`src/rtl/rv32i_pkg.sv`:
```
// Shared RV32I core definitions used by the instruction-memory loader.
// Provides the memory address width, instruction byte count, loader
// FSM states and a length clamp helper.
package rv32i_pkg;

  localparam int DPW           = 7;
  localparam int BytesPerInstr = 4;

  typedef enum logic [1:0] {
    IDLE,
    LOAD,
    CHECK,
    DONE
  } loader_state_e;

  // Limit a requested instruction count to what fits in instruction memory.
  function automatic logic [DPW-1:0] clamp_instr(input logic [DPW-1:0] len,
                                                 input logic [DPW-1:0] max_instr);
    return (len > max_instr) ? max_instr : len;
  endfunction

endpackage

```
`src/rtl/imem_loader_cksum.sv`:
```
// Running modulo-256 sum of accepted program bytes for the loader.
// Only instantiated when IMEM_LOADER_CHECKSUM_EN is defined.
module imem_loader_cksum (
  input  logic       clk,
  input  logic       rst_n,
  input  logic       clr_i,
  input  logic       add_i,
  input  logic [7:0] data_i,
  output logic [7:0] sum_o
);

  logic [7:0] sum_q;
  logic [7:0] sum_d;

  // Clear has priority so a new load never inherits a stale sum.
  always_comb begin
    sum_d = sum_q;
    if (clr_i) begin
      sum_d = '0;
    end else if (add_i) begin
      sum_d = sum_q + data_i;
    end
  end

  // Sum register.
  always_ff @(posedge clk or negedge rst_n) begin
    if (!rst_n) begin
      sum_q <= '0;
    end else begin
      sum_q <= sum_d;
    end
  end

  assign sum_o = sum_q;

endmodule

```
`src/rtl/imem_loader.sv`:
```
// Byte-stream loader that writes a program into instruction memory from
// address 0 and stalls fetch while loading.
// Optional checksum byte after the program: define IMEM_LOADER_CHECKSUM_EN.
module imem_loader
  import rv32i_pkg::*;
#(
  parameter int ElemWidth = 8,
  parameter int Depth     = 120
) (
  input  logic                 clk,
  input  logic                 rst_n,
  input  logic                 start_i,
  input  logic [DPW-1:0]       len_i,
  input  logic                 byte_valid_i,
  input  logic [7:0]           byte_data_i,
  output logic                 byte_ready_o,
  output logic                 mem_we_o,
  output logic [DPW-1:0]       mem_addr_o,
  output logic [ElemWidth-1:0] mem_wdata_o,
  output logic                 busy_o,
  output logic                 done_o,
  output logic                 err_o,
  output logic [DPW-1:0]       word_cnt_o
);

  localparam logic [DPW-1:0] MaxInstr = DPW'(Depth / BytesPerInstr);

  loader_state_e        state_q, state_d;
  logic [DPW-1:0]       byte_cnt_q, byte_cnt_d;
  logic [DPW-1:0]       tot_q, tot_d;
  logic [DPW-1:0]       word_cnt_q, word_cnt_d;
  logic                 we_q, we_d;
  logic [DPW-1:0]       addr_q, addr_d;
  logic [ElemWidth-1:0] wdata_q, wdata_d;
  logic [DPW-1:0]       n_instr;
  logic                 ready;
  logic                 hs;

`ifdef IMEM_LOADER_CHECKSUM_EN
  logic       err_q, err_d;
  logic       cks_clr;
  logic       cks_add;
  logic [7:0] cks_sum;

  imem_loader_cksum u_cksum (
    .clk    (clk),
    .rst_n  (rst_n),
    .clr_i  (cks_clr),
    .add_i  (cks_add),
    .data_i (byte_data_i),
    .sum_o  (cks_sum)
  );
`endif

  assign n_instr = clamp_instr(len_i, MaxInstr);
  assign hs      = byte_valid_i & ready;

  // Next-state, datapath updates and state-decoded outputs.
  // DONE shares the start decision with IDLE so a restart needs no extra cycle.
  always_comb begin
    state_d    = state_q;
    byte_cnt_d = byte_cnt_q;
    tot_d      = tot_q;
    word_cnt_d = word_cnt_q;
    we_d       = 1'b0;
    addr_d     = addr_q;
    wdata_d    = wdata_q;
    ready      = 1'b0;
    busy_o     = 1'b0;
    done_o     = 1'b0;
`ifdef IMEM_LOADER_CHECKSUM_EN
    err_d   = err_q;
    cks_clr = 1'b0;
    cks_add = 1'b0;
`endif
    case (state_q)
      IDLE, DONE: begin
        done_o = (state_q == DONE);
        if (start_i) begin
          byte_cnt_d = '0;
          word_cnt_d = '0;
          tot_d      = {n_instr[DPW-3:0], 2'b00};
`ifdef IMEM_LOADER_CHECKSUM_EN
          err_d   = 1'b0;
          cks_clr = 1'b1;
          state_d = (n_instr == '0) ? CHECK : LOAD;
`else
          state_d = (n_instr == '0) ? DONE : LOAD;
`endif
        end
      end
      LOAD: begin
        busy_o = 1'b1;
        ready  = 1'b1;
        if (hs) begin
          we_d       = 1'b1;
          addr_d     = byte_cnt_q;
          wdata_d    = ElemWidth'(byte_data_i);
          byte_cnt_d = byte_cnt_q + DPW'(1);
          if (byte_cnt_q[1:0] == 2'b11) begin
            word_cnt_d = word_cnt_q + DPW'(1);
          end
`ifdef IMEM_LOADER_CHECKSUM_EN
          cks_add = 1'b1;
          if (byte_cnt_q == tot_q - DPW'(1)) state_d = CHECK;
`else
          if (byte_cnt_q == tot_q - DPW'(1)) state_d = DONE;
`endif
        end
      end
`ifdef IMEM_LOADER_CHECKSUM_EN
      CHECK: begin
        busy_o = 1'b1;
        ready  = 1'b1;
        if (hs) begin
          err_d   = (byte_data_i != cks_sum);
          state_d = DONE;
        end
      end
`endif
      default: state_d = IDLE;
    endcase
  end

  // State, counters and registered write port.
  always_ff @(posedge clk or negedge rst_n) begin
    if (!rst_n) begin
      state_q    <= IDLE;
      byte_cnt_q <= '0;
      tot_q      <= '0;
      word_cnt_q <= '0;
      we_q       <= 1'b0;
      addr_q     <= '0;
      wdata_q    <= '0;
    end else begin
      state_q    <= state_d;
      byte_cnt_q <= byte_cnt_d;
      tot_q      <= tot_d;
      word_cnt_q <= word_cnt_d;
      we_q       <= we_d;
      addr_q     <= addr_d;
      wdata_q    <= wdata_d;
    end
  end

`ifdef IMEM_LOADER_CHECKSUM_EN
  // Sticky checksum error flag, cleared on restart.
  always_ff @(posedge clk or negedge rst_n) begin
    if (!rst_n) begin
      err_q <= 1'b0;
    end else begin
      err_q <= err_d;
    end
  end
  assign err_o = err_q;
`else
  assign err_o = 1'b0;
`endif

  assign byte_ready_o = ready;
  assign mem_we_o     = we_q;
  assign mem_addr_o   = addr_q;
  assign mem_wdata_o  = wdata_q;
  assign word_cnt_o   = word_cnt_q;

endmodule

```
`config.mk`:
```
export PLATFORM = ihp-sg13g2
export DESIGN_NAME = imem_loader
export DESIGN_NICKNAME = d
export VERILOG_FILES = /design/src/rtl/rv32i_pkg.sv /design/src/rtl/imem_loader_cksum.sv /design/src/rtl/imem_loader.sv
export SDC_FILE = /design/constraint.sdc
export NUM_CORES = 1
export LEC_CHECK = 0
export ABC_AREA = 1
export BUFFER_PORTS_ARGS = -buffer_cell sg13g2_buf_2
export CORE_ASPECT_RATIO = 0.75
export CORE_MARGIN = 35
export CORE_UTILIZATION = 58
export DETAILED_ROUTE_END_ITERATION = 8
export HOLD_SLACK_MARGIN = 0.03
export PLACE_DENSITY = 0.87
export SLEW_MARGIN = 15
export SYNTH_ARGS = -nofsm -noshare
export SYNTH_HDL_FRONTEND = slang
export SYNTH_SLANG_ARGS = --single-unit
```
`constraint.sdc`:
```
create_clock -name clk -period 2.3 [get_ports clk]
set_clock_uncertainty 0.2 [all_clocks]
set_input_delay 0.23 -clock clk [delete_from_list [all_inputs] [get_ports clk]]
set_output_delay 0.23 -clock clk [all_outputs]
set_load 0.01 [all_outputs]
```
`ihp-sg13g2_excerpts/config.mk`:
```
# Excerpt of ihp-sg13g2/config.mk
# The design's config.mk overrides what is set with ?=.
export DONT_USE_CELLS += \
sg13g2_lgcp_1 \
sg13g2_sighold \
sg13g2_slgcp_1 \
sg13g2_dfrbp_2
export IO_PLACER_V ?= Metal2
export IO_PLACER_H ?= Metal3
export CORE_MARGIN ?= 17.5
export PLACE_DENSITY ?= 0.65
export MIN_ROUTING_LAYER    ?= Metal2
export MAX_ROUTING_LAYER    ?= Metal5
```
`ihp-sg13g2_excerpts/tech.lef`:
```
# Excerpt of ihp-sg13g2/lef/sg13g2_tech.lef
LAYER Metal1
  TYPE ROUTING ;
  DIRECTION HORIZONTAL ;
  PITCH 0.42 ;
  WIDTH 0.16 ;
END Metal1
LAYER Metal2
  TYPE ROUTING ;
  DIRECTION VERTICAL ;
  PITCH 0.48 ;
  WIDTH 0.20 ;
END Metal2
LAYER Metal3
  TYPE ROUTING ;
  DIRECTION HORIZONTAL ;
  PITCH 0.42 ;
  WIDTH 0.20 ;
END Metal3
LAYER Metal4
  TYPE ROUTING ;
  DIRECTION VERTICAL ;
  PITCH 0.48 ;
  WIDTH 0.20 ;
END Metal4
LAYER Metal5
  TYPE ROUTING ;
  DIRECTION HORIZONTAL ;
  PITCH 0.42 ;
  WIDTH 0.20 ;
END Metal5
# Excerpt of ihp-sg13g2/lef/sg13g2_stdcell.lef
SITE CoreSite
  CLASS CORE ;
  SIZE 0.48 BY 3.78 ;
END CoreSite
```
`ihp-sg13g2_excerpts/setRC.tcl`:
```
# Excerpt of ihp-sg13g2/setRC.tcl
# Resistance in kohm and capacitance in pF, per um of wire. Final timing uses extracted values instead.
set_layer_rc -layer Metal2 -resistance 2.53519E-03 -capacitance 1.69121E-04
set_layer_rc -layer Metal3 -resistance 1.54329E-03 -capacitance 1.82832E-04
set_layer_rc -layer Metal4 -resistance 6.31424E-04 -capacitance 1.66454E-04
set_layer_rc -layer Metal5 -resistance 6.84051E-04 -capacitance 8.57431E-05
set_wire_rc -signal -resistance 2.07259E-03 -capacitance 1.73072E-04
set_wire_rc -clock -resistance 2.48603E-03 -capacitance 1.44812E-04
```
`ihp-sg13g2_excerpts/cells.lib`:
```
/* Excerpt of the cell library that the flow read, with its values unchanged. It holds, for a
   selection of cell families, the type with the most instances after synthesis of run 1. It also
   covers part of the worst setup path after synthesis of run 1. Some of that path's arcs have their
   delay table, with only the index points near the path's slews and loads. Other cells, attributes
   and tables are omitted. */
/* ihp-sg13g2/lib/sg13g2_stdcell_typ_1p20V_25C.lib */
library (sg13g2_stdcell_typ_1p20V_25C) {
  delay_model : table_lookup;
  capacitive_load_unit (1,pf);
  leakage_power_unit : "1pW";
  time_unit : "1ns";
  voltage_unit : "1V";
  input_threshold_pct_fall : 50;
  input_threshold_pct_rise : 50;
  nom_temperature : 25;
  nom_voltage : 1.2;
  output_threshold_pct_fall : 50;
  output_threshold_pct_rise : 50;
  slew_lower_threshold_pct_fall : 20;
  slew_lower_threshold_pct_rise : 20;
  slew_upper_threshold_pct_fall : 80;
  slew_upper_threshold_pct_rise : 80;
  operating_conditions (sg13g2_stdcell_typ_1p20V_25C) {
    process : 1;
    temperature : 25;
    voltage : 1.2;
  }
  lu_table_template (TIMING_DELAY_7x7ds1) {
    variable_1 : input_net_transition;
    variable_2 : total_output_net_capacitance;
  }
  cell (sg13g2_buf_8) {
    area : 23.5872;
    pin (X) {
      direction : "output";
      function : "A";
      max_capacitance : 2.4;
      timing () {
        related_pin : "A";
        timing_sense : positive_unate;
        timing_type : combinational;
        cell_fall (TIMING_DELAY_7x7ds1) {
          index_1 ("0.0186, 0.0966");
          index_2 ("0.001, 0.1872");
          values ( \
            "0.0630408, 0.128584", \
            "0.100198, 0.166951" \
          );
        }
      }
    }
    pin (A) {
      direction : "input";
      capacitance : 0.00856578;
      rise_capacitance : 0.00870885;
      fall_capacitance : 0.00842272;
    }
  }
  cell (sg13g2_dfrbpq_1) {
    area : 48.9888;
    cell_leakage_power : 510.516;
    pin (Q) {
      direction : "output";
      function : "IQ";
      max_capacitance : 0.3;
      timing () {
        related_pin : "CLK";
        timing_sense : non_unate;
        timing_type : rising_edge;
        cell_rise (TIMING_DELAY_7x7ds1) {
          index_1 ("0.0186, 0.0966");
          index_2 ("0.001, 0.0234, 0.039");
          values ( \
            "0.156312, 0.221556, 0.264872", \
            "0.193883, 0.259702, 0.303134" \
          );
        }
      }
    }
    pin (CLK) {
      direction : "input";
      capacitance : 0.00276968;
      rise_capacitance : 0.00296935;
      fall_capacitance : 0.00253673;
    }
    pin (D) {
      direction : "input";
      capacitance : 0.00141962;
      rise_capacitance : 0.00140953;
      fall_capacitance : 0.00142972;
    }
    pin (RESET_B) {
      direction : "input";
      capacitance : 0.00508666;
      rise_capacitance : 0.00509659;
      fall_capacitance : 0.00507838;
    }
    ff (IQ,IQN) {
      clear : "RESET_B'";
      clocked_on : "CLK";
      next_state : "D";
    }
  }
  cell (sg13g2_inv_2) {
    area : 7.2576;
    pin (Y) {
      direction : "output";
      function : "!(A)";
      max_capacitance : 0.6;
      timing () {
        related_pin : "A";
        timing_sense : negative_unate;
        timing_type : combinational;
        cell_fall (TIMING_DELAY_7x7ds1) {
          index_1 ("0.0186, 0.0966");
          index_2 ("0.001, 0.0468, 0.078");
          values ( \
            "0.0173028, 0.0716669, 0.106156", \
            "0.0342181, 0.117249, 0.15504" \
          );
        }
      }
    }
    pin (A) {
      direction : "input";
      capacitance : 0.00567488;
      rise_capacitance : 0.0057764;
      fall_capacitance : 0.00557335;
    }
  }
  cell (sg13g2_nand2_1) {
    area : 7.2576;
    cell_leakage_power : 81.2456;
    pin (Y) {
      direction : "output";
      function : "!(A*B)";
      max_capacitance : 0.3;
      timing () {
        related_pin : "A";
        timing_sense : negative_unate;
        timing_type : combinational;
        cell_rise (TIMING_DELAY_7x7ds1) {
          index_1 ("0.0186, 0.0966");
          index_2 ("0.001, 0.0234");
          values ( \
            "0.022718, 0.0868603", \
            "0.0437056, 0.129513" \
          );
        }
      }
      timing () {
        related_pin : "B";
        timing_sense : negative_unate;
        timing_type : combinational;
        cell_fall (TIMING_DELAY_7x7ds1) {
          index_1 ("0.0186, 0.0966, 0.174");
          index_2 ("0.001, 0.0234");
          values ( \
            "0.0350609, 0.128175", \
            "0.0596944, 0.16506", \
            "0.0739712, 0.196359" \
          );
        }
      }
    }
    pin (A) {
      direction : "input";
      capacitance : 0.00288593;
      rise_capacitance : 0.00292764;
      fall_capacitance : 0.00284422;
    }
    pin (B) {
      direction : "input";
      capacitance : 0.00297812;
      rise_capacitance : 0.00309603;
      fall_capacitance : 0.0028602;
    }
  }
  cell (sg13g2_nand2_2) {
    area : 10.8864;
    pin (Y) {
      direction : "output";
      function : "!(A*B)";
      max_capacitance : 0.6;
      timing () {
        related_pin : "A";
        timing_sense : negative_unate;
        timing_type : combinational;
        cell_fall (TIMING_DELAY_7x7ds1) {
          index_1 ("0.0966, 0.174, 0.3294");
          index_2 ("0.001, 0.0468");
          values ( \
            "0.0486642, 0.169885", \
            "0.0604594, 0.205843", \
            "0.0763355, 0.262417" \
          );
        }
      }
    }
    pin (A) {
      direction : "input";
      capacitance : 0.00559162;
      rise_capacitance : 0.00568422;
      fall_capacitance : 0.00549903;
    }
    pin (B) {
      direction : "input";
      capacitance : 0.00571313;
      rise_capacitance : 0.00595231;
      fall_capacitance : 0.00547395;
    }
  }
  cell (sg13g2_nor2_2) {
    area : 10.8864;
    pin (Y) {
      direction : "output";
      function : "!(A+B)";
      max_capacitance : 0.3;
      timing () {
        related_pin : "B";
        timing_sense : negative_unate;
        timing_type : combinational;
        cell_rise (TIMING_DELAY_7x7ds1) {
          index_1 ("0.0186, 0.0966");
          index_2 ("0.001, 0.0234, 0.039, 0.0648");
          values ( \
            "0.0310609, 0.0993172, 0.144975, 0.219761", \
            "0.0515849, 0.133242, 0.179925, 0.255235" \
          );
        }
      }
    }
    pin (A) {
      direction : "input";
      capacitance : 0.00580332;
      rise_capacitance : 0.0057576;
      fall_capacitance : 0.00584904;
    }
    pin (B) {
      direction : "input";
      capacitance : 0.00560432;
      rise_capacitance : 0.00575112;
      fall_capacitance : 0.00545751;
    }
  }
  cell (sg13g2_o21ai_1) {
    area : 9.072;
    cell_leakage_power : 126.64;
    pin (Y) {
      direction : "output";
      function : "!((A1+A2)*B1)";
      max_capacitance : 0.3;
    }
    pin (A1) {
      direction : "input";
      capacitance : 0.00337155;
      rise_capacitance : 0.00346418;
      fall_capacitance : 0.00327892;
    }
    pin (A2) {
      direction : "input";
      capacitance : 0.0033406;
      rise_capacitance : 0.00352754;
      fall_capacitance : 0.00315366;
    }
    pin (B1) {
      direction : "input";
      capacitance : 0.00320963;
      rise_capacitance : 0.00329962;
      fall_capacitance : 0.00311964;
    }
  }
}
```
The excerpt's cells in the synthesized netlist of run 1
{"cell_type": "dfrbpq_1", "n": 37, "total_area_um2": 1812.6}
{"cell_type": "nand2_1", "n": 28, "total_area_um2": 203.2}
{"cell_type": "o21ai_1", "n": 21, "total_area_um2": 190.5}
{"cell_type": "nor2_2", "n": 6, "total_area_um2": 65.3}
{"cell_type": "nand2_2", "n": 5, "total_area_um2": 54.4}
{"cell_type": "inv_2", "n": 2, "total_area_um2": 14.5}
{"cell_type": "buf_8", "n": 1, "total_area_um2": 23.6}
{"cell_type": "other types (18)", "n": 92, "total_area_um2": 896.3}
{"cell_type": "all cells", "n": 192, "total_area_um2": 3260.5}

Cell delays on the worst setup path before layout of run 1
No wires, ideal clock.
{"block": "synth_launch", "path_type": "register to register", "launch_clock_arrival_ns": 0.0000}
{"cell_type": "dfrbpq_1", "pins": "CLK->Q", "edges": "rise->rise", "input_transition_ns": 0.0000, "load_cap_pF": 0.0117, "cell_delay_ns": 0.1785}
{"cell_type": "inv_2", "pins": "A->Y", "edges": "rise->fall", "input_transition_ns": 0.0583, "load_cap_pF": 0.0086, "cell_delay_ns": 0.0373}
{"cell_type": "nor2_2", "pins": "B->Y", "edges": "fall->rise", "input_transition_ns": 0.0261, "load_cap_pF": 0.0358, "cell_delay_ns": 0.1389}
{"cell_type": "nand2_2", "pins": "A->Y", "edges": "rise->fall", "input_transition_ns": 0.1640, "load_cap_pF": 0.0139, "cell_delay_ns": 0.0990}
{"cell_type": "buf_8", "pins": "A->X", "edges": "fall->fall", "input_transition_ns": 0.0762, "load_cap_pF": 0.0541, "cell_delay_ns": 0.1094}
{"cell_type": "nor2_2", "pins": "B->Y", "edges": "fall->rise", "input_transition_ns": 0.0372, "load_cap_pF": 0.0060, "cell_delay_ns": 0.0520}
{"cell_type": "nand2_1", "pins": "B->Y", "edges": "rise->fall", "input_transition_ns": 0.0502, "load_cap_pF": 0.0055, "cell_delay_ns": 0.0646}
{"cell_type": "nor2_2", "pins": "B->Y", "edges": "fall->rise", "input_transition_ns": 0.0460, "load_cap_pF": 0.0029, "cell_delay_ns": 0.0446}
{"cell_type": "nand2_1", "pins": "A->Y", "edges": "rise->fall", "input_transition_ns": 0.0356, "load_cap_pF": 0.0057, "cell_delay_ns": 0.0556}
{"cell_type": "nand2_1", "pins": "A->Y", "edges": "fall->rise", "input_transition_ns": 0.0472, "load_cap_pF": 0.0029, "cell_delay_ns": 0.0366}
{"cell_type": "nand2_1", "pins": "A->Y", "edges": "rise->fall", "input_transition_ns": 0.0340, "load_cap_pF": 0.0028, "cell_delay_ns": 0.0427}
{"cell_type": "nand2_1", "pins": "A->Y", "edges": "fall->rise", "input_transition_ns": 0.0318, "load_cap_pF": 0.0014, "cell_delay_ns": 0.0275}
{"block": "synth_capture", "arrival_time_ns": 0.8866, "required_ns": 1.9820, "slack_ns": 1.0954}

==> out/qor_table.md, run 1 <==
| Group | Item | Value |
|:---|:---|:---|
| final layout | Post-layout instance area | 4013 um2 |
| power | Switch share | 27.36% |
| detailed routing | First-pass detailed-route iteration total | 4 |
| synth | Avg Synthesized Cell Area | 16.98 um2 |
| placed design | Post-Place Cell Area | 3671 um2 |
| setup path | Capture instance of the worst register-to-register path | tot_q[2] |
| power | Pwr per Cell Area | 556.5 nW/um2 |
| clock tree | Maximum count of clock buffers along a single path | 2 |
| synth | Area share of the leading cell type in the synthesized netlist | 55.59% |
| synth | Total standard cell area after synthesis | 3260 um2 |
| detailed routing | First-iteration detailed-routing DRC count | 51 |
| setup path | R2R Setup Slk | 560 ps |
| synth | Yosys reg bits | 37 |
| synth | Predominant post-synthesis flop cell | sg13g2_dfrbpq_1 |
| placed design | Input/output buffers | 44 |
| final layout | Nets@finish | 282 |
| global route | Vias in the first global route | 1572 |
| floorplan | Die Outline Area | 21130 um2 |
| sta | RSZ-0062 raised after global routing | no |
| placed design | Placed cell count | 240 |
| worst hold path | Capture endpoint of the worst hold path | tot_q[4] |
| floorplan | Standard cell core area | 5225 um2 |
| status | Status | finished, final reports clean |
| synth | Library cell with the highest instance count after synthesis | sg13g2_dfrbpq_1 |
| clock tree | Number of H-tree branching levels | 3 |
| power | Leak | 103.2 nW |
| sta | Worst Max-Slew Pin Slew | 240.8 ps |
| sta | Final min period | 1737 ps |
| setup path | Worst R2R Path Depth | 8 |
| clock tree | Total setup buffers inserted after CTS | 0 |
| sta | Endpoints failing setup | 0 |
| clock tree | Clock root buffer | sg13g2_buf_4 |
| sta | Achievable frequency | 0.5757 GHz |
| floorplan | Initial standard-cell utilization of the core | 62.40% |
| synth | Net count after synthesis | 211 |
| global route | Largest net degree at the start of global routing | 9 |
| floorplan | Die span in x | 156.6 um |
| global route | Leftover overflow at the end of global routing | 0 |
| power | Clk pwr share | 13.0% |
| power | Reported net switching power | 0.0006111 W |
| final layout | Fraction of layout cells with a size suffix above 1 | 26.89% |
| setup path | Startpoint class of the critical path | flip-flop |
| clock tree | Clock Pin Slew Worst Setup and Hold Paths | 40 ps |
| final layout | Synth-to-layout area growth | 23.09% |
| power | Design internal power | 0.001622 W |
| worst hold path | WHS Path Cells | 3 |
| global route | Wire length of the first global-routing pass | 10240 um |
| placed design | GPL Wtd Cong | 0.5298 |
| detailed routing | Per-cell routed wire length | 26.05 um |
| global route | Global Route Usage Sum | 4.470% |
| detailed routing | Number of design rule violations left after detail routing | 0 |
| detailed routing | Detailed-route vias per instance | 5.629 |
| synth | Yosys warning count | 1 |
| sta | Final critical-path setup slack | 563.0 ps |
| setup path | Worst Setup End Kind | flip-flop |
| power | Peak supply drop | 0.003801 V |
| synth | Top cells by instance count after synthesis | sg13g2_dfrbpq_1, sg13g2_nand2_1, sg13g2_inv_1, sg13g2_o21ai_1, sg13g2_nor2_1 |
| setup path | CP max FO | 8 |
| detailed routing | Remaining antenna violation count | 0 |
| setup path | CP arrival | 1630 ps |
| floorplan | I/O pin cnt | 46 |
| clock tree | CTS buffer count | 9 |
| power | Gate power share | 29.0% |
| synth | Distinct cell type count after synthesis | 25 |
| detailed routing | Total via count in the routed design | 1486 |
| synth | Post-Synthesis Cells | 192 |
| sta | Total Neg Setup Slack | 0 ps |
| power | Post-layout total power | 0.002233 W |
| setup path | Required time of the critical path | 2190 ps |
| setup path | Worst r2r src | state_q[1] |
| clock tree | Clock Sink Count | 37 |
| floorplan | Tap cell count | 0 |
| sta | Hold Fails Final Rpt | 0 |
| final layout | Post-layout instance count excluding filler cells | 264 |
| sta | Pins over their fanout limit | 0 |
| sta | Max-slew violation total from the final report | 0 |
| sta | Slew HR | 90.40% |
| worst hold path | Startpoint of the most critical hold path | len_i[2] |
| synth | Largest cells by area after synthesis | sg13g2_dfrbpq_1, sg13g2_nand2_1, sg13g2_mux2_1 |
| floorplan | Floorplan die height | 134.9 um |
| worst hold path | Hold/Removal Path Class | in -> reg |
| floorplan | Number of rows created at floorplan | 16 |
| placed design | Pre-CTS setup slack | 801.2 ps |
| setup path | Worst Path Class, Setup | reg -> reg |
| sta | Final period utilization | 75.52% |
| clock tree | TritonCTS clock tree | done |
| power | Reg power frac | 58.0% |
| final layout | Final antenna diode count | 0 |
| synth | Cell taking the most area after synthesis | sg13g2_dfrbpq_1 |
| clock tree | Insertion delay to the later sink of the worst-skew pair | 220 ps |
| detailed routing | Post-Route WL | 6876 um |
| clock tree | Number of cells upsized or downsized after cts | 0 |
| synth | Sequential area share after synthesis | 55.59% |
| job | Number of maximum-capacitance constraint violations | 0 |
| global route | Number of antenna violations at the first check in global routing | 0 |
| placed design | DP Wirelength | 5258 um |
==> routing by layer <==
| layer | track usage (%) | vias up | wire [um] |
|---|---|---|---|
| Metal5 | 0 | - | 0 |
| Metal4 | 0.1911 | 0 | 161 |
| Metal3 | 7.414 | 19 | 3089 |
| Metal2 | 10.64 | 668 | 3625 |
| Metal1 | - | 799 | - |
==> registers in the layout (all words and copies together), names as in the netlist <==
name,cells
mem_wdata_o,8
tot_q,5
mem_addr_o,7
mem_we_o,1
byte_cnt_q,7
state_q,2
word_cnt_o,7
==> layout make-up <==
cell class,instances,area (um2)
clock buffer,9,130.6
clock inverter,3,16.33
fill,225,1212
inverter,24,139.7
multi-input combinational,125,1246
sequential,37,1813
tie,1,7.258
timing repair buffer,65,660.4
==> worst max-delay path by stage <==
stage	cells past startpoint	start	endpoint	slack (ps)
2_1_floorplan	11	state_q[0]	state_q[1]	1100
3_3_place_gp	8	state_q[0]	word_cnt_o[2]	900
3_5_place_dp	8	state_q[0]	word_cnt_o[6]	800
4_1_cts	8	state_q[1]	tot_q[2]	560
5_1_grt	8	state_q[1]	tot_q[2]	420
6_report	8	state_q[1]	tot_q[2]	560
==> timing repair <==
action,in CTS,in global routing
hold endpoints to repair,10,1
hold buffers,11,1
setup endpoints to repair,0,0
==> kinds of logic (layout without fill, tap and decap cells) <==
family / after synthesis / count (layout) / synth area share, %
and+or+nand+nor: 78 / 78 / 21.26
DFF: 37 / 37 / 55.59
AOI/OAI and AO/OA: 31 / 31 / 8.625
buffers and inverters: 29 / 101 / 5.954
muxes: 11 / 11 / 6.121
xor gates and xnor gates: 5 / 5 / 2.226
other: 1 / 1 / 0.2226
==> critical path: stages (launching register included) <==
cell and delay, ps:
sg13g2_dfrbpq_1 230, sg13g2_nor2_2 120, sg13g2_nor2_2 90, sg13g2_nand2_2 120
sg13g2_inv_1 120, sg13g2_buf_1 180, sg13g2_nand4_1 110, sg13g2_dlygate4sd3_1 410
sg13g2_o21ai_1 40
==> cells in the final DEF (no fill, tap or decap), drive strengths merged <==
| cell type | instances |
|---|---|
| a21oi | 10 |
| and2 | 1 |
| buf | 62 |
| dfrbpq | 37 |
| dlygate4sd3 | 12 |
| inv | 27 |
| mux2 | 11 |
| nand2 | 33 |
| nand2b | 1 |
| nand3 | 8 |
| nand3b | 2 |
| nand4 | 3 |
| nor2 | 21 |
| nor3 | 8 |
| nor4 | 1 |
| o21ai | 21 |
| tielo | 1 |
| xnor2 | 4 |
| xor2 | 1 |
==> through the flow <==
stage	hold WS [ps]	utilization [%]
floorplan	71.35	-
global placement	77.04	70.24
detailed placement	81.06	70.24
CTS	39.04	76.49
global route	42.26	76.81
finish	46.84	76.81
==> power by group through the flow <==
stage                     Combinational [W]  Clock (W)  Sequential (W)
after floorplan                    0.000372          0         0.00132
after global placement             0.000626          0         0.00130
after detailed placement           0.000639          0         0.00131
after CTS                          0.000656   0.000294         0.00129
after global routing               0.000726   0.000319         0.00131
final                              0.000648   0.000291         0.00129
Power figures use the tool's default switching activity.
==> inputs of run 2 (changes only) <==
--- a/config.mk
+++ b/config.mk
@@ -9,10 +9,10 @@
 export BUFFER_PORTS_ARGS = -buffer_cell sg13g2_buf_2
 export CORE_ASPECT_RATIO = 0.75
 export CORE_MARGIN = 35
-export CORE_UTILIZATION = 58
+export CORE_UTILIZATION = 48
 export DETAILED_ROUTE_END_ITERATION = 8
 export HOLD_SLACK_MARGIN = 0.03
-export PLACE_DENSITY = 0.87
+export PLACE_DENSITY = 0.77
 export SLEW_MARGIN = 15
 export SYNTH_ARGS = -nofsm -noshare
 export SYNTH_HDL_FRONTEND = slang
==> constraint.sdc (replaced) <==
create_clock -name clk -period 1.47 [get_ports clk]
set_clock_uncertainty 0.2 [all_clocks]
set_input_delay 0.147 -clock clk [delete_from_list [all_inputs] [get_ports clk]]
set_output_delay 0.147 -clock clk [all_outputs]
set_load 0.01 [all_outputs]
==> run 2 against run 1 <==
Sequential power increased by 57%. Critical endpoint unchanged. Highest routed layer unchanged. Largest cell class unchanged. Global-route usage decreased by 0.46 points. Utilization decreased by 13 points.
==> out/qor_table.md, run 2 (same netlist as run 1, synthesis figures left out) <==
| Group | Item | Value |
|:---|:---|:---|
| setup path | Worst R2R Path Depth | 6 |
| sta | Max-slew violation total from the final report | 0 |
| global route | Largest net degree at the start of global routing | 9 |
| sta | Worst hold slack | 66.88 ps |
| final layout | Fraction of layout cells with a size suffix above 1 | 27.04% |
| worst hold path | Capture endpoint of the worst hold path | tot_q[4] |
| final layout | Most common cell after layout, fill and taps aside | sg13g2_buf_2 |
| worst hold path | WHS Path Cells | 5 |
| final layout | Nets@finish | 288 |
| setup path | Worst Setup End Kind | flip-flop |
| sta | Total Neg Setup Slack | 0 ps |
| detailed routing | First-pass detailed-route iteration total | 4 |
| clock tree | Insertion delay to the later sink of the worst-skew pair | 220 ps |
| setup path | Worst r2r src | state_q[0] |
| floorplan | Die Outline Area | 23350 um2 |
| final layout | Total of fill cells in the finished design | 321 |
| sta | Slew HR | 91.18% |
| floorplan | Die span in x | 165.2 um |
| final layout | Post-layout instance area | 4115 um2 |
| worst hold path | Hold/Removal Path Class | in -> reg |
| placed design | GPL Wtd Cong | 0.5278 |
| detailed routing | Post-Route WL | 6682 um |
| placed design | DP Wirelength | 5265 um |
| clock tree | Clock Pin Slew Worst Setup and Hold Paths | 40 ps |
| detailed routing | Number of design rule violations left after detail routing | 0 |
| power | Leak | 175.8 nW |
| final layout | Final antenna diode count | 0 |
| global route | Wire length of the first global-routing pass | 10110 um |
| final layout | Leading cell types in the layout, fill and taps excluded | sg13g2_buf_2, sg13g2_dfrbpq_1, sg13g2_nand2_1, sg13g2_inv_1, sg13g2_o21ai_1 |
| sta | Achievable frequency | 0.7443 GHz |
| setup path | CP max FO | 2 |
| detailed routing | WL Metal4 | 77 um |
| placed design | Post-Place Cell Area | 3674 um2 |
| status | Status | finished, final reports clean |
| setup path | Startpoint class of the critical path | input pin |
| sta | Hold Fails Final Rpt | 0 |
| setup path | Capture instance of the worst register-to-register path | mem_wdata_o[6] |
| final layout | Max reg flops | 8 |
| detailed routing | Total via count in the routed design | 1464 |
| detailed routing | Detailed-route vias per instance | 5.422 |
| placed design | Input/output buffers | 44 |
| detailed routing | Metal2 wire length | 3542 um |
| worst hold path | Startpoint of the most critical hold path | len_i[5] |
| clock tree | CTS buffer count | 9 |
| setup path | CP arrival | 1240 ps |
| global route | Global Route Usage Sum | 4.005% |
| floorplan | I/O pin cnt | 46 |
| sta | Final min period | 1344 ps |
| sta | Pins over their fanout limit | 0 |
| setup path | Worst Path Class, Setup | in -> reg |
| job | Number of maximum-capacitance constraint violations | 0 |
| detailed routing | First-iteration detailed-routing DRC count | 117 |
| power | Pwr per Cell Area | 848.2 nW/um2 |
| clock tree | Clock root buffer | sg13g2_buf_4 |
| power | Peak supply drop | 0.01347 V |
| sta | RSZ-0062 raised after global routing | no |
| setup path | Required time of the critical path | 1370 ps |
| final layout | Synth-to-layout area growth | 26.21% |
| global route | Number of antenna violations at the first check in global routing | 0 |
| global route | Vias in the first global route | 1514 |
| detailed routing | Per-cell routed wire length | 24.75 um |
| detailed routing | Amount of wire on Metal3 after detailed routing | 3062 um |
| floorplan | Floorplan die height | 141.4 um |
| clock tree | Number of cells upsized or downsized after cts | 0 |
| sta | Final period utilization | 91.40% |
| floorplan | Number of rows created at floorplan | 18 |
| final layout | Post-route core utilization | 63.64% |
| clock tree | Number of H-tree branching levels | 3 |
| sta | Worst Max-Slew Pin Slew | 221.3 ps |
| clock tree | Maximum count of clock buffers along a single path | 2 |
| floorplan | Initial standard-cell utilization of the core | 50.42% |
| global route | Leftover overflow at the end of global routing | 0 |
| sta | Endpoints failing setup | 0 |
| clock tree | TritonCTS clock tree | done |
| floorplan | Tap cell count | 0 |
| setup path | R2R Setup Slk | 140 ps |
| clock tree | Clock Sink Count | 37 |
| detailed routing | Remaining antenna violation count | 0 |
| clock tree | Total setup buffers inserted after CTS | 0 |
| floorplan | Standard cell core area | 6467 um2 |
-- run 2: worst max-delay path by stage --
stage	start	to	slack, ps	depth (start not counted)
final	len_i[6]	tot_q[2]	130	6
after floorplan	state_q[0]	state_q[1]	270	11
after detailed placement	state_q[1]	word_cnt_o[2]	140	8
after global placement	state_q[0]	mem_wdata_o[4]	180	6
after global routing	state_q[1]	word_cnt_o[6]	9	8
after CTS	state_q[0]	mem_wdata_o[6]	120	6
-- run 2: through the flow --
step	setup WS [ps]	std cells	total power [W]
after floorplan	265.5	192	0.002640
after global placement	181.5	240	0.003013
after detailed placement	142.0	240	0.003048
after CTS	123.2	270	0.003535
after global routing	8.839	270	0.003700
final	126.4	270	0.003490
-- run 2: layout make-up --
class / count / area, um2 / share of cell area [%]
Clock buffer: 9 / 130.6 / 3.175
Sequential cell: 37 / 1813 / 44.05
Inverter: 24 / 139.7 / 3.395
Tie cell: 1 / 7.258 / 0.1764
Clock inverter: 3 / 16.33 / 0.3968
Multi-Input combinational cell: 125 / 1246 / 30.29
Timing Repair Buffer: 71 / 762.0 / 18.52
-- run 2: worst max-delay path, cell delays in order --
cell and delay (ps):
sg13g2_dlygate4sd3_1 360, sg13g2_buf_2 70, sg13g2_nor2_1 80, sg13g2_dlygate4sd3_1 390, sg13g2_nand4_1 130, sg13g2_o21ai_1 60
-- run 2: layer usage --
metal | vias up | global-route usage [%] | part of all wire [%]
Metal5 | - | 0 | 0
Metal2 | 643 | 9.701 | 53
Metal1 | 808 | - | -
Metal3 | 13 | 6.622 | 46
Metal4 | 0 | 0 | 1.2
-- run 2: repair_timing --
item                                    in CTS  in global routing
hold endpoints to repair                    19                  0
hold buffers                                18                  0
endpoints found under the setup margin       0                  0
-- run 2: power breakdown --
group | switching, W | internal (W)
sequential | 0.000171 | 0.00186
clock | 0.000221 | 0.000230
combinational | 0.000548 | 0.000461
total | 0.000940 | 0.00255
==> inputs of run 3 (changes only) <==
--- a/config.mk
+++ b/config.mk
@@ -5,7 +5,7 @@
 export SDC_FILE = /design/constraint.sdc
 export NUM_CORES = 1
 export LEC_CHECK = 0
-export ABC_AREA = 1
+export ABC_AREA = 0
 export BUFFER_PORTS_ARGS = -buffer_cell sg13g2_buf_2
 export CORE_ASPECT_RATIO = 0.75
 export CORE_MARGIN = 35
==> run 3 against run 2 <==
Clock-buffer cell count unchanged. Combinational power fell by 49%. Hold slack got worse by 12 ps. Setup slack got worse by 88 ps. Area after synthesis decreased by 0.56%. Sequential power decreased by 14%. Clock power up 3%. Non-clock buffer count increased by 7. Global-route usage is essentially flat. Fmax decreased by 6.1%.
==> out/qor_table.md, run 3 <==
| Group | Item | Value |
|:---|:---|:---|
| final layout | Total of fill cells in the finished design | 316 |
| placed design | Input/output buffers | 44 |
| sta | Worst Max-Slew Pin Slew | 394.5 ps |
| setup path | Startpoint class of the critical path | input pin |
| synth | Area share of the leading cell type in the synthesized netlist | 55.90% |
| final layout | Fraction of layout cells with a size suffix above 1 | 22.99% |
| final layout | FF/Latch Area | 1813 um2 |
| global route | Wire length of the first global-routing pass | 10050 um |
| detailed routing | First-iteration detailed-routing DRC count | 71 |
| setup path | CP max FO | 5 |
| sta | Total Neg Setup Slack | 0 ps |
| placed design | Post-Place Cell Area | 3694 um2 |
| final layout | Synth-to-layout area growth | 29.04% |
| power | Leak | 170.1 nW |
| synth | Predominant post-synthesis flop cell | sg13g2_dfrbpq_1 |
| sta | Final min period | 1431 ps |
| synth | Distinct cell type count after synthesis | 28 |
| synth | Mux share of post-synthesis cell area | 8.506% |
| status | Status | finished, final reports clean |
| floorplan | Number of rows created at floorplan | 18 |
| setup path | Required time of the critical path | 1390 ps |
| detailed routing | Per-cell routed wire length | 26.69 um |
| synth | Top cells by instance count after synthesis | sg13g2_dfrbpq_1, sg13g2_nand2_1, sg13g2_o21ai_1 |
| floorplan | I/O pin cnt | 46 |
| final layout | Post-layout instance area | 4184 um2 |
| clock tree | Clock Pin Slew Worst Setup and Hold Paths | 40 ps |
| sta | Endpoints failing setup | 0 |
| setup path | Worst-path cell chain | dlygate4sd3_1 > buf_2 > a221oi_1 > nor4_1 > xor2_1 > and2_1 |
| global route | Number of antenna violations at the first check in global routing | 0 |
| setup path | Worst Path Class, Setup | in -> reg |
| detailed routing | Number of design rule violations left after detail routing | 0 |
| clock tree | Clock root buffer | sg13g2_buf_4 |
| synth | Post-Synthesis Cells | 178 |
| global route | Leftover overflow at the end of global routing | 0 |
| synth | Cell taking the most area after synthesis | sg13g2_dfrbpq_1 |
| sta | Hold Fails Final Rpt | 0 |
| synth | Largest cells by area after synthesis | sg13g2_dfrbpq_1, sg13g2_mux2_1, sg13g2_o21ai_1 |
| setup path | CP arrival | 1350 ps |
| sta | Pins over their fanout limit | 0 |
| placed design | GPL Wtd Cong | 0.5427 |
| power | Design internal power | 0.002142 W |
| setup path | Delay of the slowest cell on the worst path | 360 ps |
| final layout | Nets@finish | 279 |
| clock tree | Maximum count of clock buffers along a single path | 2 |
| floorplan | Die Outline Area | 23280 um2 |
| clock tree | Insertion delay to the later sink of the worst-skew pair | 230 ps |
| floorplan | Die span in x | 164.9 um |
| setup path | Worst Setup End Kind | flip-flop |
| sta | Achievable frequency | 0.6986 GHz |
| detailed routing | Post-Route WL | 6966 um |
| synth | Yosys reg bits | 37 |
| detailed routing | Total via count in the routed design | 1465 |
| power | Pwr per Cell Area | 653.5 nW/um2 |
| clock tree | Clock Sink Count | 37 |
| final layout | Max reg flops | 8 |
| power | Post-layout total power | 0.002734 W |
| sta | Final critical-path setup slack | 38.66 ps |
| synth | Avg Synthesized Cell Area | 18.22 um2 |
| final layout | Combined area of the multi-input logic cells | 1285 um2 |
| power | Gate power share | 18.8% |
| synth | Yosys warning count | 1 |
| floorplan | Floorplan die height | 141.2 um |
| power | Reported net switching power | 0.0005918 W |
| worst hold path | Hold/Removal Path Class | in -> reg |
| power | Reg power frac | 64.1% |
| floorplan | Tap cell count | 0 |
| clock tree | CTS buffer count | 9 |
| sta | RSZ-0062 raised after global routing | no |
| sta | Max-slew violation total from the final report | 0 |
| setup path | Cell with the largest stage delay on the worst path | sg13g2_dlygate4sd3_1 |
| power | Clk pwr share | 17.1% |
| synth | Area share of xor/xnor cells in the synthesized design | 5.372% |
| placed design | Pre-CTS setup slack | 137.1 ps |
| placed design | DP Wirelength | 5283 um |
| floorplan | Initial standard-cell utilization of the core | 50.39% |
| synth | Complex-gate fraction of the synthesized area | 6.938% |
| global route | Global Route Usage Sum | 4.021% |
| final layout | Leading cell types in the layout, fill and taps excluded | sg13g2_buf_2, sg13g2_dfrbpq_1, sg13g2_dlygate4sd3_1, sg13g2_nand2_1, sg13g2_o21ai_1 |
| power | Switch share | 21.64% |
| synth | Library cell with the highest instance count after synthesis | sg13g2_dfrbpq_1 |
| detailed routing | Detailed-route vias per instance | 5.613 |
| sta | Slew HR | 84.27% |
| clock tree | TritonCTS clock tree | done |
| synth | Dominant combinational cell family by area after synthesis | simple AND/OR/NAND/NOR gates |
| synth | Total standard cell area after synthesis | 3242 um2 |
| job | Number of maximum-capacitance constraint violations | 0 |
| detailed routing | Remaining antenna violation count | 0 |
| floorplan | Standard cell core area | 6434 um2 |
| clock tree | Number of H-tree branching levels | 3 |
| sta | Final period utilization | 97.37% |
| synth | Sequential area share after synthesis | 55.90% |
| global route | Largest net degree at the start of global routing | 9 |
| setup path | Cell family with most CP delay | buffers and inverters |
| final layout | Most common cell after layout, fill and taps aside | sg13g2_buf_2 |
| final layout | Post-route core utilization | 65.03% |
| synth | Simple-gate share of the synthesized area | 18.80% |
| global route | Vias in the first global route | 1485 |
| synth | Net count after synthesis | 197 |
| power | Peak supply drop | 0.005250 V |
| detailed routing | First-pass detailed-route iteration total | 4 |
| clock tree | Total setup buffers inserted after CTS | 0 |
| final layout | Final antenna diode count | 0 |
| setup path | Number of buffer and inverter instances along the worst setup path | 2 |
## run 3: cell count changes in the layout (fill, tap and decap cells not counted), moves of 6 or more
cell,change
sg13g2_nand2_1,-9
sg13g2_nor3_1,+7
sg13g2_and2_1,+9
sg13g2_a21oi_1,-6
sg13g2_inv_1,-8
sg13g2_nor2_1,-10
## run 3: what timing repair did
action,4_1_cts,5_1_grt
resized for setup,0,0
endpoints found under the hold margin,20,0
hold buffers,21,0
## run 3: per-stage QoR
stage	hold WS (ps)	std cells
after floorplan	44.01	178
after global routing	82.70	261
after global placement	75.17	228
after detailed placement	78.64	228
after CTS	57.32	261
final	55.08	261
## run 3: cell type report
class / instances / area share [%]
inverters: 13 / 1.691
multi-input cells: 120 / 30.70
flip-flops and latches: 37 / 43.32
repair buffers: 78 / 20.60
clock inverters: 3 / 0.3903
clock buffers: 9 / 3.122
tie cells: 1 / 0.1735
## run 3: metal layers
metal	vias to the layer above	GRT usage, %	routed length [um]	share of wire, %
Metal1	792	-	-	-
Metal2	663	8.668	3421	49
Metal3	10	7.498	3471	50
Metal4	0	0	73	1.0
Metal5	-	0	0	0
## run 3: final timing paths
path / start / to / slack, ps / cells past startpoint
worst min register to register: mem_addr_o[5] / mem_addr_o[5] / 90 / 2
worst max-delay path: start_i / word_cnt_o[6] / 40 / 6
min in group asynchronous: rst_n / word_cnt_o[6] / 340 / 2
worst max register to register: byte_cnt_q[1] / word_cnt_o[6] / 100 / 5
worst min-delay path: byte_valid_i / state_q[1] / 60 / 5
max in group asynchronous: rst_n / mem_addr_o[0] / 380 / 4
## run 3: power groups by stage
stage	clock, W	combinational (W)	sequential [W]
after floorplan	0	0.000241	0.00178
after global placement	0	0.000484	0.00177
after CTS	0.000477	0.000526	0.00176
after global routing	0.000515	0.000565	0.00177
after detailed placement	0	0.000494	0.00177
final	0.000467	0.000515	0.00175
## run 3: cell families (layout without fill, tap and decap cells)
logic type / Yosys count / after routing
AOI/OAI and AO/OA: 24 / 24
xor gates and xnor gates: 12 / 12
buffers and inverters: 20 / 103
DFF: 37 / 37
muxes: 15 / 15
other: 1 / 1
and+or+nand+nor: 69 / 69
## run 3: worst register-to-register path, stage delays in order, from the launching register on
cell and delay, ps:
sg13g2_dfrbpq_1 250, sg13g2_and2_1 120, sg13g2_a221oi_1 170, sg13g2_nor4_1 250, sg13g2_xor2_1 170, sg13g2_and2_1 110
